## config.mk

```make
export PLATFORM = asap7
export DESIGN_NAME = decode_queue
export DESIGN_NICKNAME = d
export VERILOG_FILES = /design/src/rtl/decode_queue.sv
export SDC_FILE = /design/constraint.sdc
export NUM_CORES = 1
export LEC_CHECK = 0
export ABC_AREA = 1
export BUFFER_PORTS_ARGS = -buffer_cell BUFx2_ASAP7_75t_R
export CORE_ASPECT_RATIO = 0.9
export CORE_UTILIZATION = 30
export CORNER = TC
export DETAILED_ROUTE_END_ITERATION = 12
export PLACE_DENSITY = 0.58
export SLEW_MARGIN = 20
export SYNTH_ARGS = -nofsm -noshare
export SYNTH_HDL_FRONTEND = slang
export SYNTH_SLANG_ARGS = --single-unit
```

## constraint.sdc

```tcl
# times in ps, capacitances in fF
create_clock -name clk -period 410 [get_ports clk]
set_input_delay 41 -clock clk [delete_from_list [all_inputs] [get_ports clk]]
set_output_delay 41 -clock clk [all_outputs]
set_load 3 [all_outputs]
```

## src/rtl/decode_queue.sv

```systemverilog
// decode_queue
//   Decodes one 16-bit instruction per cycle into register indices, an
//   extended immediate and a jump displacement. The decoded bundle is stored
//   with its PC in a DEPTH-entry FIFO that feeds the execute stage.
//
// Ports
//   clk        single clock, rising edge
//   rst_n      asynchronous active-low reset
//   flush      synchronous discard of all buffered entries (wins over push/pop)
//   in_valid   inst / in_pc valid
//   in_ready   FIFO has a free entry (registered-state function only)
//   inst       instruction word
//   in_pc      PC of inst
//   out_valid  head entry valid (count != 0)
//   out_ready  consumer takes the head entry this cycle
//   out_rs/rt/rd, out_imm, out_disp, out_wr, out_pc   head entry fields
//                                                     (all zero when empty)
//   count      number of occupied entries
module decode_queue #(
  parameter int DATA_W = 16,
  parameter int PC_W   = 16,
  parameter int DEPTH  = 4,
  parameter int CNT_W  = $clog2(DEPTH) + 1
) (
  input  logic              clk,
  input  logic              rst_n,
  input  logic              flush,
  input  logic              in_valid,
  output logic              in_ready,
  input  logic [15:0]       inst,
  input  logic [PC_W-1:0]   in_pc,
  output logic              out_valid,
  input  logic              out_ready,
  output logic [2:0]        out_rs,
  output logic [2:0]        out_rt,
  output logic [2:0]        out_rd,
  output logic [DATA_W-1:0] out_imm,
  output logic [DATA_W-1:0] out_disp,
  output logic              out_wr,
  output logic [PC_W-1:0]   out_pc,
  output logic [CNT_W-1:0]  count
);

  localparam int PTR_W = $clog2(DEPTH);
  localparam int ENT_W = 9 + 2 * DATA_W + 1 + PC_W;
  localparam logic [CNT_W-1:0] FULL = CNT_W'(DEPTH);

  function automatic logic [DATA_W-1:0] sext5(input logic [4:0] f);
    logic [DATA_W-1:0] r;
    r = {DATA_W{f[4]}};
    r[4:0] = f;
    return r;
  endfunction

  function automatic logic [DATA_W-1:0] zext5(input logic [4:0] f);
    logic [DATA_W-1:0] r;
    r = '0;
    r[4:0] = f;
    return r;
  endfunction

  function automatic logic [DATA_W-1:0] sext8(input logic [7:0] f);
    logic [DATA_W-1:0] r;
    r = {DATA_W{f[7]}};
    r[7:0] = f;
    return r;
  endfunction

  function automatic logic [DATA_W-1:0] zext8(input logic [7:0] f);
    logic [DATA_W-1:0] r;
    r = '0;
    r[7:0] = f;
    return r;
  endfunction

  function automatic logic [DATA_W-1:0] sext11(input logic [10:0] f);
    logic [DATA_W-1:0] r;
    r = {DATA_W{f[10]}};
    r[10:0] = f;
    return r;
  endfunction

  // ---- stage p0: combinational decode of the incoming instruction ----
  logic [2:0]        cls_p0;
  logic [1:0]        sub_p0;
  logic [2:0]        rs_p0, rt_p0, rd_p0;
  logic [DATA_W-1:0] imm_p0, disp_p0;
  logic              wr_p0;
  logic [ENT_W-1:0]  ent_p0;

  assign cls_p0 = inst[15:13];
  assign sub_p0 = inst[12:11];

  always_comb begin
    rs_p0   = '0;
    rt_p0   = '0;
    rd_p0   = '0;
    imm_p0  = '0;
    disp_p0 = '0;
    wr_p0   = 1'b0;
    case (cls_p0)
      3'b010: begin
        rs_p0  = inst[10:8];
        rd_p0  = inst[7:5];
        imm_p0 = inst[12] ? zext5(inst[4:0]) : sext5(inst[4:0]);
        wr_p0  = 1'b1;
      end
      3'b101: begin
        rs_p0  = inst[10:8];
        rd_p0  = inst[7:5];
        imm_p0 = sext5(inst[4:0]);
        wr_p0  = 1'b1;
      end
      3'b100: begin
        rs_p0 = inst[10:8];
        if (sub_p0 == 2'b10) begin
          imm_p0 = zext8(inst[7:0]);
          wr_p0  = 1'b1;
        end else begin
          rd_p0  = inst[7:5];
          imm_p0 = sext5(inst[4:0]);
          wr_p0  = (sub_p0 != 2'b00);
        end
      end
      3'b110: begin
        rs_p0 = inst[10:8];
        wr_p0 = 1'b1;
        case (sub_p0)
          2'b00:   imm_p0 = sext8(inst[7:0]);
          2'b01:   rd_p0  = inst[4:2];
          default: begin
            rt_p0 = inst[7:5];
            rd_p0 = inst[4:2];
          end
        endcase
      end
      3'b111: begin
        rs_p0 = inst[10:8];
        rt_p0 = inst[7:5];
        rd_p0 = inst[4:2];
        wr_p0 = 1'b1;
      end
      3'b011: begin
        rs_p0  = inst[10:8];
        imm_p0 = sext8(inst[7:0]);
      end
      3'b001: begin
        case (sub_p0)
          2'b00: disp_p0 = sext11(inst[10:0]);
          2'b01: begin
            rs_p0  = inst[10:8];
            imm_p0 = sext8(inst[7:0]);
          end
          2'b10: begin
            disp_p0 = sext11(inst[10:0]);
            rd_p0   = 3'd7;
            wr_p0   = 1'b1;
          end
          default: begin
            rs_p0  = inst[10:8];
            imm_p0 = sext8(inst[7:0]);
            rd_p0  = 3'd7;
            wr_p0  = 1'b1;
          end
        endcase
      end
      default: ;
    endcase
  end

  assign ent_p0 = {rs_p0, rt_p0, rd_p0, imm_p0, disp_p0, wr_p0, in_pc};

  // ---- stage p1: FIFO storage and occupancy ----
  logic [ENT_W-1:0] mem_p1 [DEPTH];
  logic [PTR_W-1:0] wr_ptr_p1, rd_ptr_p1;
  logic [CNT_W-1:0] count_p1;
  logic             push, pop;
  logic [ENT_W-1:0] head_p1;

  // Readiness depends only on stored occupancy, so a full FIFO refuses a
  // push even when the head is popped in the same cycle.
  assign in_ready  = (count_p1 < FULL);
  assign out_valid = (count_p1 != '0);
  assign push      = in_valid & in_ready & ~flush;
  assign pop       = out_valid & out_ready & ~flush;

  always_ff @(posedge clk or negedge rst_n) begin
    if (!rst_n) begin
      wr_ptr_p1 <= '0;
      rd_ptr_p1 <= '0;
      count_p1  <= '0;
      for (int i = 0; i < DEPTH; i++) mem_p1[i] <= '0;
    end else if (flush) begin
      wr_ptr_p1 <= '0;
      rd_ptr_p1 <= '0;
      count_p1  <= '0;
    end else begin
      if (push) begin
        mem_p1[wr_ptr_p1] <= ent_p0;
        wr_ptr_p1         <= wr_ptr_p1 + 1'b1;
      end
      if (pop) rd_ptr_p1 <= rd_ptr_p1 + 1'b1;
      case ({push, pop})
        2'b10:   count_p1 <= count_p1 + 1'b1;
        2'b01:   count_p1 <= count_p1 - 1'b1;
        default: count_p1 <= count_p1;
      endcase
    end
  end

  // ---- head presentation: stale slot contents are masked when empty ----
  assign head_p1 = out_valid ? mem_p1[rd_ptr_p1] : '0;
  assign {out_rs, out_rt, out_rd, out_imm, out_disp, out_wr, out_pc} = head_p1;
  assign count = count_p1;

endmodule

```

==> flow_metrics.tcl, run 1 <==
set metrics [dict create \
    post_place_setup_slack_ps 67.8 \
    crit_fanout 47 \
    first_pass_iters 3 \
    setup_tns_ps 0 \
    hpwl_mm 2.31 \
    route.detailed.drc 0 \
    synthesis.instances 1021 \
    final.hold.worst_slack_ps 6.32 \
    cts_buffer_depth 2 \
    synth.lib_cells_used.distinct 24 \
    n_antenna_cell 0 \
    path_class "flop to primary output" \
    grt_start_max_net_pins 95 \
    fin_crit_sh 0.949 \
    ys_seq_elements 191 \
    synth.yosys.warnings 1 \
    critPathArrivalTime_ps 348 \
    critPathLaunch "rd_ptr_p1[0]" \
    nets 1370 \
    tritoncts_clock_tree "done" \
    worstSetupStartpointType "flop" \
    numPlacedInstances 1401 \
    synthesis.area_sq_um 149 \
    area_share_of_and_or_nand_nor_cells_after_synthesis 0.136 \
    layout-area-overhead-vs-synth_pct 19.8 \
    synth.top_cell.area_share 0.485 \
    htree_levels 4 \
    drt_iter0_drc 176 \
    numPortBuffers 99 \
    post-synth-top-count-cell "AO21x1_ASAP7_75t_R" \
    top_reg_cell_synth "DFFASRHQNx1_ASAP7_75t_R" \
    layout.cells.non_filler 1501 \
    irDropWorstVdd_mv 4.22 \
    vias_in_the_first_global_route 9750 \
    grt-ovfl-total 0 \
    design.die.area_sq_um 591 \
    rr_endpoint "mem_p1[25]" \
    reg2reg_depth 7 \
    slew_viol_final 0 \
    max_clock_skew_ps 16.2 \
    gr-usage-all-layers 0.0773 \
    compound_gate_portion_of_the_synthesized_area 0.315 \
    fp.coreArea_sq_um 494 \
    initial_utilization 0.302 \
    tritoncts.num_buffers 17 \
    synth_top_cell_by_area "DFFASRHQNx1_ASAP7_75t_R" \
    cap_violations 0 \
    worst-slew-pin-transition_ps 207 \
    ys_seq_area_frac 0.485 \
    postSynth.asyncResetShare 1.00 \
    postLayoutCoreUtil 0.362 \
    wire_per_inst_um 2.47 \
    endpoint_class_of_the_critical_path "primary output" \
    worst_skew_pair.late_latency_ps 91 \
    r2r_setup_slack_ps 72 \
    antenna_violating_nets_post_route 0 \
    endpoint "out_disp[15]" \
    route.detailed.vias_per_inst 7.13 \
    pwr_density_cell_mw_per_mm2 17800 \
    drive_above_1_share 0.257 \
    finalWorstPathRequiredPeriod_ps 389 \
    outcome "finished, final reports clean" \
    clock-root-buffer "BUFx8_ASAP7_75t_R" \
    detail_route.wirelength_mm 3.71 \
    syn_area_per_cell_sq_um 0.146 \
    min_path_type "input pin to flop" \
    worst_flop_to_flop_path_startpoint "count[2]" \
    synth_top_cells_by_area "DFFASRHQNx1_ASAP7_75t_R (49%), AO21x1_ASAP7_75t_R (16%), AOI21x1_ASAP7_75t_R (12%)" \
    power.static_leakage_nw 124 \
    cts.reportedPaths.clkPinSlew_ps 17 \
    placedInstanceArea_sq_um 165 \
    finalSetupViolations 0 \
    slew_headroom 0.354 \
    max_freq_mhz 2570 \
    cts_sinks 191 \
    cp_data_required_time_ps 369 \
    gpl.final_weighted_congestion 0.540 \
    stdcell_area_sq_um 179 \
    synth_xor_xnor_area_share 0 \
    rsz0062_at_grt "false" \
    totalPowerFinal_mw 3.19 \
    grt_pass1_wl_mm 5.62 \
    std_cell_rows 78 \
    floorplan.io_pins 100 \
    synth_fa_ha_area_frac 0.00137 \
    layout_setup_ws_ps 20.8 \
    via_count 10700 \
    die-height_um 23.2 \
    synth_common_cells "AO21x1_ASAP7_75t_R (276), DFFASRHQNx1_ASAP7_75t_R (191), AOI21x1_ASAP7_75t_R (154)" \
    fp.dieW_um 25.5 \
    combinational_family_with_the_most_area_after_synthesis "compound AO/OA/AOI/OAI gates" \
    hold_violation_count_in_the_final_report 0 \
]
routing by layer:
layer  vias to the layer above  part of all wire  routed length, um  track usage
M1                        3875                 -                  -            -
M2                        6188              0.41               1520        0.186
M3                         560              0.48               1780        0.149
M4                          80             0.085                315       0.0233
M5                           0             0.024                 89       0.0208
M6                           0                 0                  0            0
M7                           -                 0                  0            0
report_power, final:
part,internal [mW],total [mW],switching (mW)
logic,0.712,1.52,0.810
clock network,0.304,0.570,0.266
registers,0.938,1.10,0.157
total,1.95,3.19,1.23
cells by family after synthesis:
group           after synthesis
simple gates                227
compound gates              472
buf+inv                     129
flops                       191
fa+ha+maj                     1
other cells                   1
layout make-up:
cell class	count	area [sq um]
clock buffers	17	5.31
clock inverters	15	2.76
fillers	2303	315
inverters	39	1.95
multi-input cells	700	67.6
flip-flops and latches	191	72.4
well taps	156	4.55
tie cells	191	8.35
repair buffers	192	15.9
timing repair:
item                       in CTS  in global routing
resized for setup               2                 12
setup endpoints to repair      40                 34
cloned                          0                  1
hold buffers                   56                  4
hold endpoints to repair      162                 19
pin swaps                       0                  2
setup buffers                   3                  3
worst min-delay path by stage:
stage | from | endpoint | slack [ps] | cells after the start
3_3_place_gp | rst_n | mem_p1[125] | 53 | 1
4_1_cts | inst[3] | mem_p1[210] | 0.3 | 4
2_1_floorplan | rst_n | count[0] | 20 | 0
3_5_place_dp | rst_n | mem_p1[125] | 55 | 1
5_1_grt | inst[3] | mem_p1[36] | 0.9 | 4
6_report | inst[3] | mem_p1[36] | 6 | 4
placed cells by master (no fill, tap or decap), types with 4 or more instances in the layout:
cell type / Yosys / layout
BUFx2_ASAP7_75t_R: 67 / 158
NAND2x1_ASAP7_75t_R: 20 / 19
AND2x2_ASAP7_75t_R: 101 / 101
OAI21x1_ASAP7_75t_R: 38 / 38
TIEHIx1_ASAP7_75t_R: 1 / 191
INVx2_ASAP7_75t_R: 5 / 5
BUFx16f_ASAP7_75t_R: 0 / 17
NOR2x1_ASAP7_75t_R: 78 / 77
INVx5_ASAP7_75t_R: 0 / 4
AO21x1_ASAP7_75t_R: 276 / 276
INVx3_ASAP7_75t_R: 3 / 6
BUFx3_ASAP7_75t_R: 9 / 22
INVx6_ASAP7_75t_R: 0 / 4
BUFx6f_ASAP7_75t_R: 3 / 6
INVx1_ASAP7_75t_R: 31 / 29
OR3x1_ASAP7_75t_R: 19 / 19
AOI21x1_ASAP7_75t_R: 154 / 154
DFFASRHQNx1_ASAP7_75t_R: 191 / 191
registers in the layout (all words and copies together) (netlist names):
| signal | flops |
|---|---|
| count | 3 |
| mem_p1 | 184 |
| rd_ptr_p1 | 2 |
| wr_ptr_p1 | 2 |
worst max-delay path, stage by stage (launching register included):
cell and delay, ps:
DFFASRHQNx1_ASAP7_75t_R 56, BUFx3_ASAP7_75t_R 28, BUFx24_ASAP7_75t_R 31, AO21x1_ASAP7_75t_R 36, AO21x1_ASAP7_75t_R 24, AOI21x1_ASAP7_75t_R 24
BUFx2_ASAP7_75t_R 33
Note: power is estimated with default switching activity, not from simulation.
==> run 2, diff against run 1 <==
--- a/config.mk
+++ b/config.mk
@@ -12,6 +12,7 @@
 export CORNER = TC
 export DETAILED_ROUTE_END_ITERATION = 12
 export PLACE_DENSITY = 0.58
+export SETUP_SLACK_MARGIN = 40.0
 export SLEW_MARGIN = 20
 export SYNTH_ARGS = -nofsm -noshare
 export SYNTH_HDL_FRONTEND = slang
==> run 2 against run 1 <==
Die area did not move. Global-route usage is 0.57 points higher. Count of clock-buffer cells in the layout is the same. Critical path depth unchanged. Clock skew up 0.091 ps. Critical endpoint is now out_imm[13].
==> flow_metrics.tcl, run 2 (same netlist as run 1, synthesis figures left out) <==
set metrics [dict create \
    cp_cell_sequence "BUFx3 -> BUFx24 -> AO21x1 -> AO21x1 -> AOI21x1 -> BUFx3" \
    postLayoutCoreUtil 0.381 \
    mostFrequentLayoutCell "AO21x1_ASAP7_75t_R" \
    multi_input_comb_area_sq_um 67.6 \
    mostFrequentLayoutCells "AO21x1_ASAP7_75t_R (276), DFFASRHQNx1_ASAP7_75t_R (191), TIEHIx1_ASAP7_75t_R (191)" \
    finalWorstPathRequiredPeriod_ps 372 \
    path_class "flop to primary output" \
    clock-root-buffer "BUFx8_ASAP7_75t_R" \
    drive_above_1_share 0.281 \
    worst_flop_to_flop_path_startpoint "count[0]" \
    cts_buffer_depth 2 \
    route.detailed.vias_per_inst 7.26 \
    cts.reportedPaths.clkPinSlew_ps 17 \
    min_path_type "input pin to flop" \
    reg2reg_depth 13 \
    crit_fanout 11 \
    grt_start_max_net_pins 71 \
    max_flop_register "mem_p1" \
    grt-ovfl-total 0 \
    wire_per_inst_um 2.66 \
    layout-area-overhead-vs-synth_pct 26.0 \
    pwr_density_cell_mw_per_mm2 18600 \
    final-seq-area_sq_um 72.4 \
    first_pass_iters 3 \
    gr-usage-all-layers 0.0830 \
    detail_route.wirelength_mm 4.12 \
    fin_crit_sh 0.908 \
    cp_top_family "buffers and inverters" \
    gpl.final_weighted_congestion 0.540 \
    layout.cells.non_filler 1549 \
    hold_violation_count_in_the_final_report 0 \
    worst_skew_pair.late_latency_ps 91 \
    htree_levels 4 \
    irDropWorstVdd_mv 4.14 \
    fp.dieW_um 25.5 \
    worstSetupStartpointType "flop" \
    worst-slew-pin-transition_ps 191 \
    std_cell_rows 78 \
    layout.filler_cells 2316 \
    hpwl_mm 2.31 \
    largest_register_ff_count 184 \
    critPathSlowestCell "DFFASRHQNx1_ASAP7_75t_R" \
    vias_in_the_first_global_route 9930 \
    numPortBuffers 99 \
    route.detailed.drc 0 \
    finalSetupViolations 0 \
    cts_sinks 191 \
    layout_setup_ws_ps 37.6 \
    critPathMaxStageDelay_ps 62 \
    post_place_setup_slack_ps 67.8 \
    n_antenna_cell 0 \
    die-height_um 23.2 \
    design.die.area_sq_um 591 \
    slew_headroom 0.404 \
    drt_iter0_drc 167 \
    r2r_setup_slack_ps 45 \
    totalPowerFinal_mw 3.49 \
    setup_tns_ps 0 \
    hold_depth 4 \
    outcome "finished, final reports clean" \
    power.static_leakage_nw 143 \
    max_clock_skew_ps 16.3 \
    critPathArrivalTime_ps 331 \
    hold_path_end "mem_p1[36]" \
    floorplan.io_pins 100 \
    cap_violations 0 \
    tritoncts_clock_tree "done" \
    timing.critical_path.buf_inv 3 \
    nets 1418 \
    slew_viol_final 0 \
    fp.coreArea_sq_um 494 \
    rr_endpoint "count[2]" \
    max_freq_mhz 2690 \
    grt_pass1_wl_mm 5.95 \
    cp_data_required_time_ps 369 \
    numPlacedInstances 1401 \
    via_count 11200 \
    rsz0062_at_grt "true" \
    endpoint_class_of_the_critical_path "primary output" \
    initial_utilization 0.302 \
    antenna_violating_nets_post_route 0 \
    min-delay-start "inst[3]" \
    tritoncts.num_buffers 17 \
]
-- run 2: cell types whose count changed in the layout (fill, tap and decap cells not counted), sizes merged --
| cell | before | now |
|---|---|---|
| INV | 49 | 51 |
| BUF | 209 | 255 |
-- run 2: area by class of cell --
type	count	area share
Timing Repair inverter	2	0.00147
Inverter	39	0.0110
Clock inverter	15	0.0147
Clock buffer	17	0.0282
Timing Repair Buffer	238	0.131
Sequential cell	191	0.385
Tap cell	156	0.0242
Multi-Input combinational cell	700	0.359
Tie cell	191	0.0444
-- run 2: power by group --
part	internal (mW)	switching, mW	leakage, nW	total, mW
clock network	0.304	0.268	10.7	0.573
registers	0.938	0.157	35.4	1.10
logic	0.933	0.888	97.0	1.82
-- run 2: worst max path at each step --
stage	from	end	slack (ps)	depth (start not counted)
after floorplan	count[2]	out_disp[11]	77	7
after global placement	rd_ptr_p1[1]	out_imm[1]	75	6
after detailed placement	rd_ptr_p1[1]	out_imm[1]	68	6
after CTS	count[1]	out_disp[15]	40	5
after global routing	rd_ptr_p1[0]	out_imm[8]	19	7
final	rd_ptr_p1[0]	out_imm[13]	38	6
-- run 2: worst register-to-register path, stage delays in order, from the launching register on --
cell                     delay [ps]
DFFASRHQNx1_ASAP7_75t_R          74
NAND2x1_ASAP7_75t_R              33
BUFx3_ASAP7_75t_R                24
BUFx3_ASAP7_75t_R                17
INVx1_ASAP7_75t_R                 9
AOI21x1_ASAP7_75t_R              34
AND2x2_ASAP7_75t_R               35
INVx1_ASAP7_75t_R                14
FAx1_ASAP7_75t_R                 34
INVx1_ASAP7_75t_R                20
OAI21x1_ASAP7_75t_R              12
NAND2x1_ASAP7_75t_R              12
OAI21x1_ASAP7_75t_R              13
BUFx2_ASAP7_75t_R                20
-- run 2: per-stage QoR --
step	instance area (sq um)	hold WS [ps]
after floorplan	158	19.8
after global placement	165	52.5
after detailed placement	165	55.2
after CTS	182	0.338
after global routing	188	0.910
final	188	5.01
-- run 2: metal layers --
layer	global-route usage	routed length [um]
M2	0.202	1660
M7	0	0
M3	0.161	1980
M6	0	0
M4	0.0235	393
M5	0.0208	88
-- run 2: repair_timing --
item / CTS / global route
setup buffers: 14 / 25
gates resized for setup: 64 / 75
endpoints found under the hold margin: 162 / 19
pin swaps: 4 / 23
gates cloned: 8 / 8
hold buffers: 56 / 4
setup endpoints to repair: 59 / 58
==> run 3, diff against run 2 <==
--- a/config.mk
+++ b/config.mk
@@ -11,7 +11,7 @@
 export CORE_UTILIZATION = 30
 export CORNER = TC
 export DETAILED_ROUTE_END_ITERATION = 12
-export PLACE_DENSITY = 0.58
+export PLACE_DENSITY = 0.6
 export SETUP_SLACK_MARGIN = 40.0
 export SLEW_MARGIN = 20
 export SYNTH_ARGS = -nofsm -noshare
==> constraint.sdc (replaced) <==
# times in ps, capacitances in fF
create_clock -name clk -period 320 [get_ports clk]
set_input_delay 32 -clock clk [delete_from_list [all_inputs] [get_ports clk]]
set_output_delay 32 -clock clk [all_outputs]
set_load 3 [all_outputs]
==> run 3 against run 2 <==
The run now ends with setup timing unresolved. Flip-flop and latch count is the same. Via count grew 0.69%. First-iteration DRC count shrank 7.2%. Critical path depth is the same. Largest power group unchanged.
==> flow_metrics.tcl, run 3 (same netlist as run 1, synthesis figures left out) <==
set metrics [dict create \
    outcome "finished with violations" \
    vias_in_the_first_global_route 9809 \
    rsz0062_at_grt "true" \
    detail_route.wirelength_mm 3.95 \
    slew_headroom 0.484 \
    slew_viol_final 0 \
    grt-ovfl-total 0 \
    max_flop_register "mem_p1" \
    die-height_um 23.2 \
    numPortBuffers 99 \
    htree_levels 4 \
    fin_crit_sh 1.06 \
    wire_per_inst_um 2.58 \
    route.detailed.vias_per_inst 7.40 \
    reg2reg_depth 7 \
    cts_buffer_depth 2 \
    post_place_setup_slack_ps 35.6 \
    layout-area-overhead-vs-synth_pct 23.9 \
    max_clock_skew_ps 5.28 \
    grt_start_max_net_pins 63 \
    clock-root-buffer "BUFx8_ASAP7_75t_R" \
    drive_above_1_share 0.273 \
    final.hold.worst_slack_ps 8.55 \
    std_cell_rows 78 \
    cap_violations 0 \
    grt_pass1_wl_mm 5.81 \
    initial_utilization 0.302 \
    setup_tns_ps -817 \
    stdcell_area_sq_um 185 \
    worst_skew_pair.late_latency_ps 79 \
    path_class "flop to primary output" \
    hold_violation_count_in_the_final_report 0 \
    fp.dieW_um 25.5 \
    cp_data_required_time_ps 288 \
    route.detailed.drc 0 \
    gpl.final_weighted_congestion 0.556 \
    layout_setup_ws_ps -18.2 \
    tritoncts_clock_tree "done" \
    hpwl_mm 2.21 \
    antenna_violating_nets_post_route 0 \
    critPathArrivalTime_ps 306 \
    largest_register_ff_count 184 \
    via_count 11300 \
    cts.reportedPaths.clkPinSlew_ps 14 \
    fp.coreArea_sq_um 494 \
    failed_checks "setup timing" \
    finalWorstPathRequiredPeriod_ps 338 \
    worstSetupStartpointType "flop" \
    placedInstanceArea_sq_um 166 \
    finalSetupViolations 58 \
    first_pass_iters 4 \
    layout.filler_cells 2276 \
    crit_fanout 12 \
    gr-usage-all-layers 0.0797 \
    mostFrequentLayoutCells "AO21x1_ASAP7_75t_R (276), DFFASRHQNx1_ASAP7_75t_R (191), TIEHIx1_ASAP7_75t_R (191)" \
    min_path_type "input pin to asynchronous set/reset pin" \
    cts_sinks 191 \
    irDropWorstVdd_mv 6.03 \
    design.die.area_sq_um 591 \
    endpoint_class_of_the_critical_path "primary output" \
    power.static_leakage_nw 140 \
    mostFrequentLayoutCell "AO21x1_ASAP7_75t_R" \
    pwr_density_cell_mw_per_mm2 23400 \
    tritoncts.num_buffers 17 \
    floorplan.io_pins 100 \
    drt_iter0_drc 155 \
    nets 1400 \
    max_freq_mhz 2960 \
    n_antenna_cell 0 \
    worst-slew-pin-transition_ps 165 \
]
run 3: what timing repair did:
action | in CTS | in global routing
hold buffers | 55 | 0
pin swaps | 10 | 20
setup endpoints to repair | 59 | 140
setup buffers | 24 | 8
cloned | 8 | 3
endpoints found under the hold margin | 173 | 0
run 3: where the power goes:
group,switching (mW),internal [mW]
registers,0.197,1.20
logic,1.11,1.12
clock network,0.314,0.392
run 3: critical path, cell delays in order (launching register included):
cell and delay, ps:
DFFASRHQNx1_ASAP7_75t_R 60, BUFx6f_ASAP7_75t_R 27, BUFx3_ASAP7_75t_R 23, BUFx16f_ASAP7_75t_R 24
AO21x1_ASAP7_75t_R 25, AOI21x1_ASAP7_75t_R 32, BUFx3_ASAP7_75t_R 32
run 3: stage by stage:
step | cells | util | power, mW
3_3_place_gp | 1401 | 0.336 | 3.35
4_1_cts | 1520 | 0.371 | 4.33
3_5_place_dp | 1401 | 0.336 | 3.36
6_report | 1531 | 0.375 | 4.33
5_1_grt | 1531 | 0.375 | 4.48
2_1_floorplan | 1211 | - | 3.00
run 3: final timing paths:
check	start	to	slack [ps]
setup reg to reg	count[2]	mem_p1[183]	12
hold / removal	rst_n	mem_p1[164]	9
hold reg to reg	mem_p1[170]	mem_p1[170]	58
max in group asynchronous	rst_n	mem_p1[76]	245
setup / recovery	rd_ptr_p1[0]	out_imm[15]	-18
min in group clk	in_valid	count[2]	10
run 3: routing by layer:
metal / routed length, um / global-route usage / up-vias
M1: - / - / 3935
M2: 1550 / 0.200 / 6496
M3: 1880 / 0.155 / 808
M4: 456 / 0.0217 / 83
M5: 64 / 0.0139 / 0
M6: 0 / 0 / 0
M7: 0 / 0 / -
run 3: final cells by class:
cell class	instances	area, sq um	share of cell area
multi-input cells	700	67.6	0.366
clock buffers	19	5.58	0.0302
repair buffers	220	22.3	0.121
tie cells	191	8.35	0.0452
clock inverters	13	1.69	0.00915
well taps	156	4.55	0.0246
inverters	39	2.17	0.0117
flip-flops and latches	191	72.4	0.392
repair inverters	2	0.204	0.00110
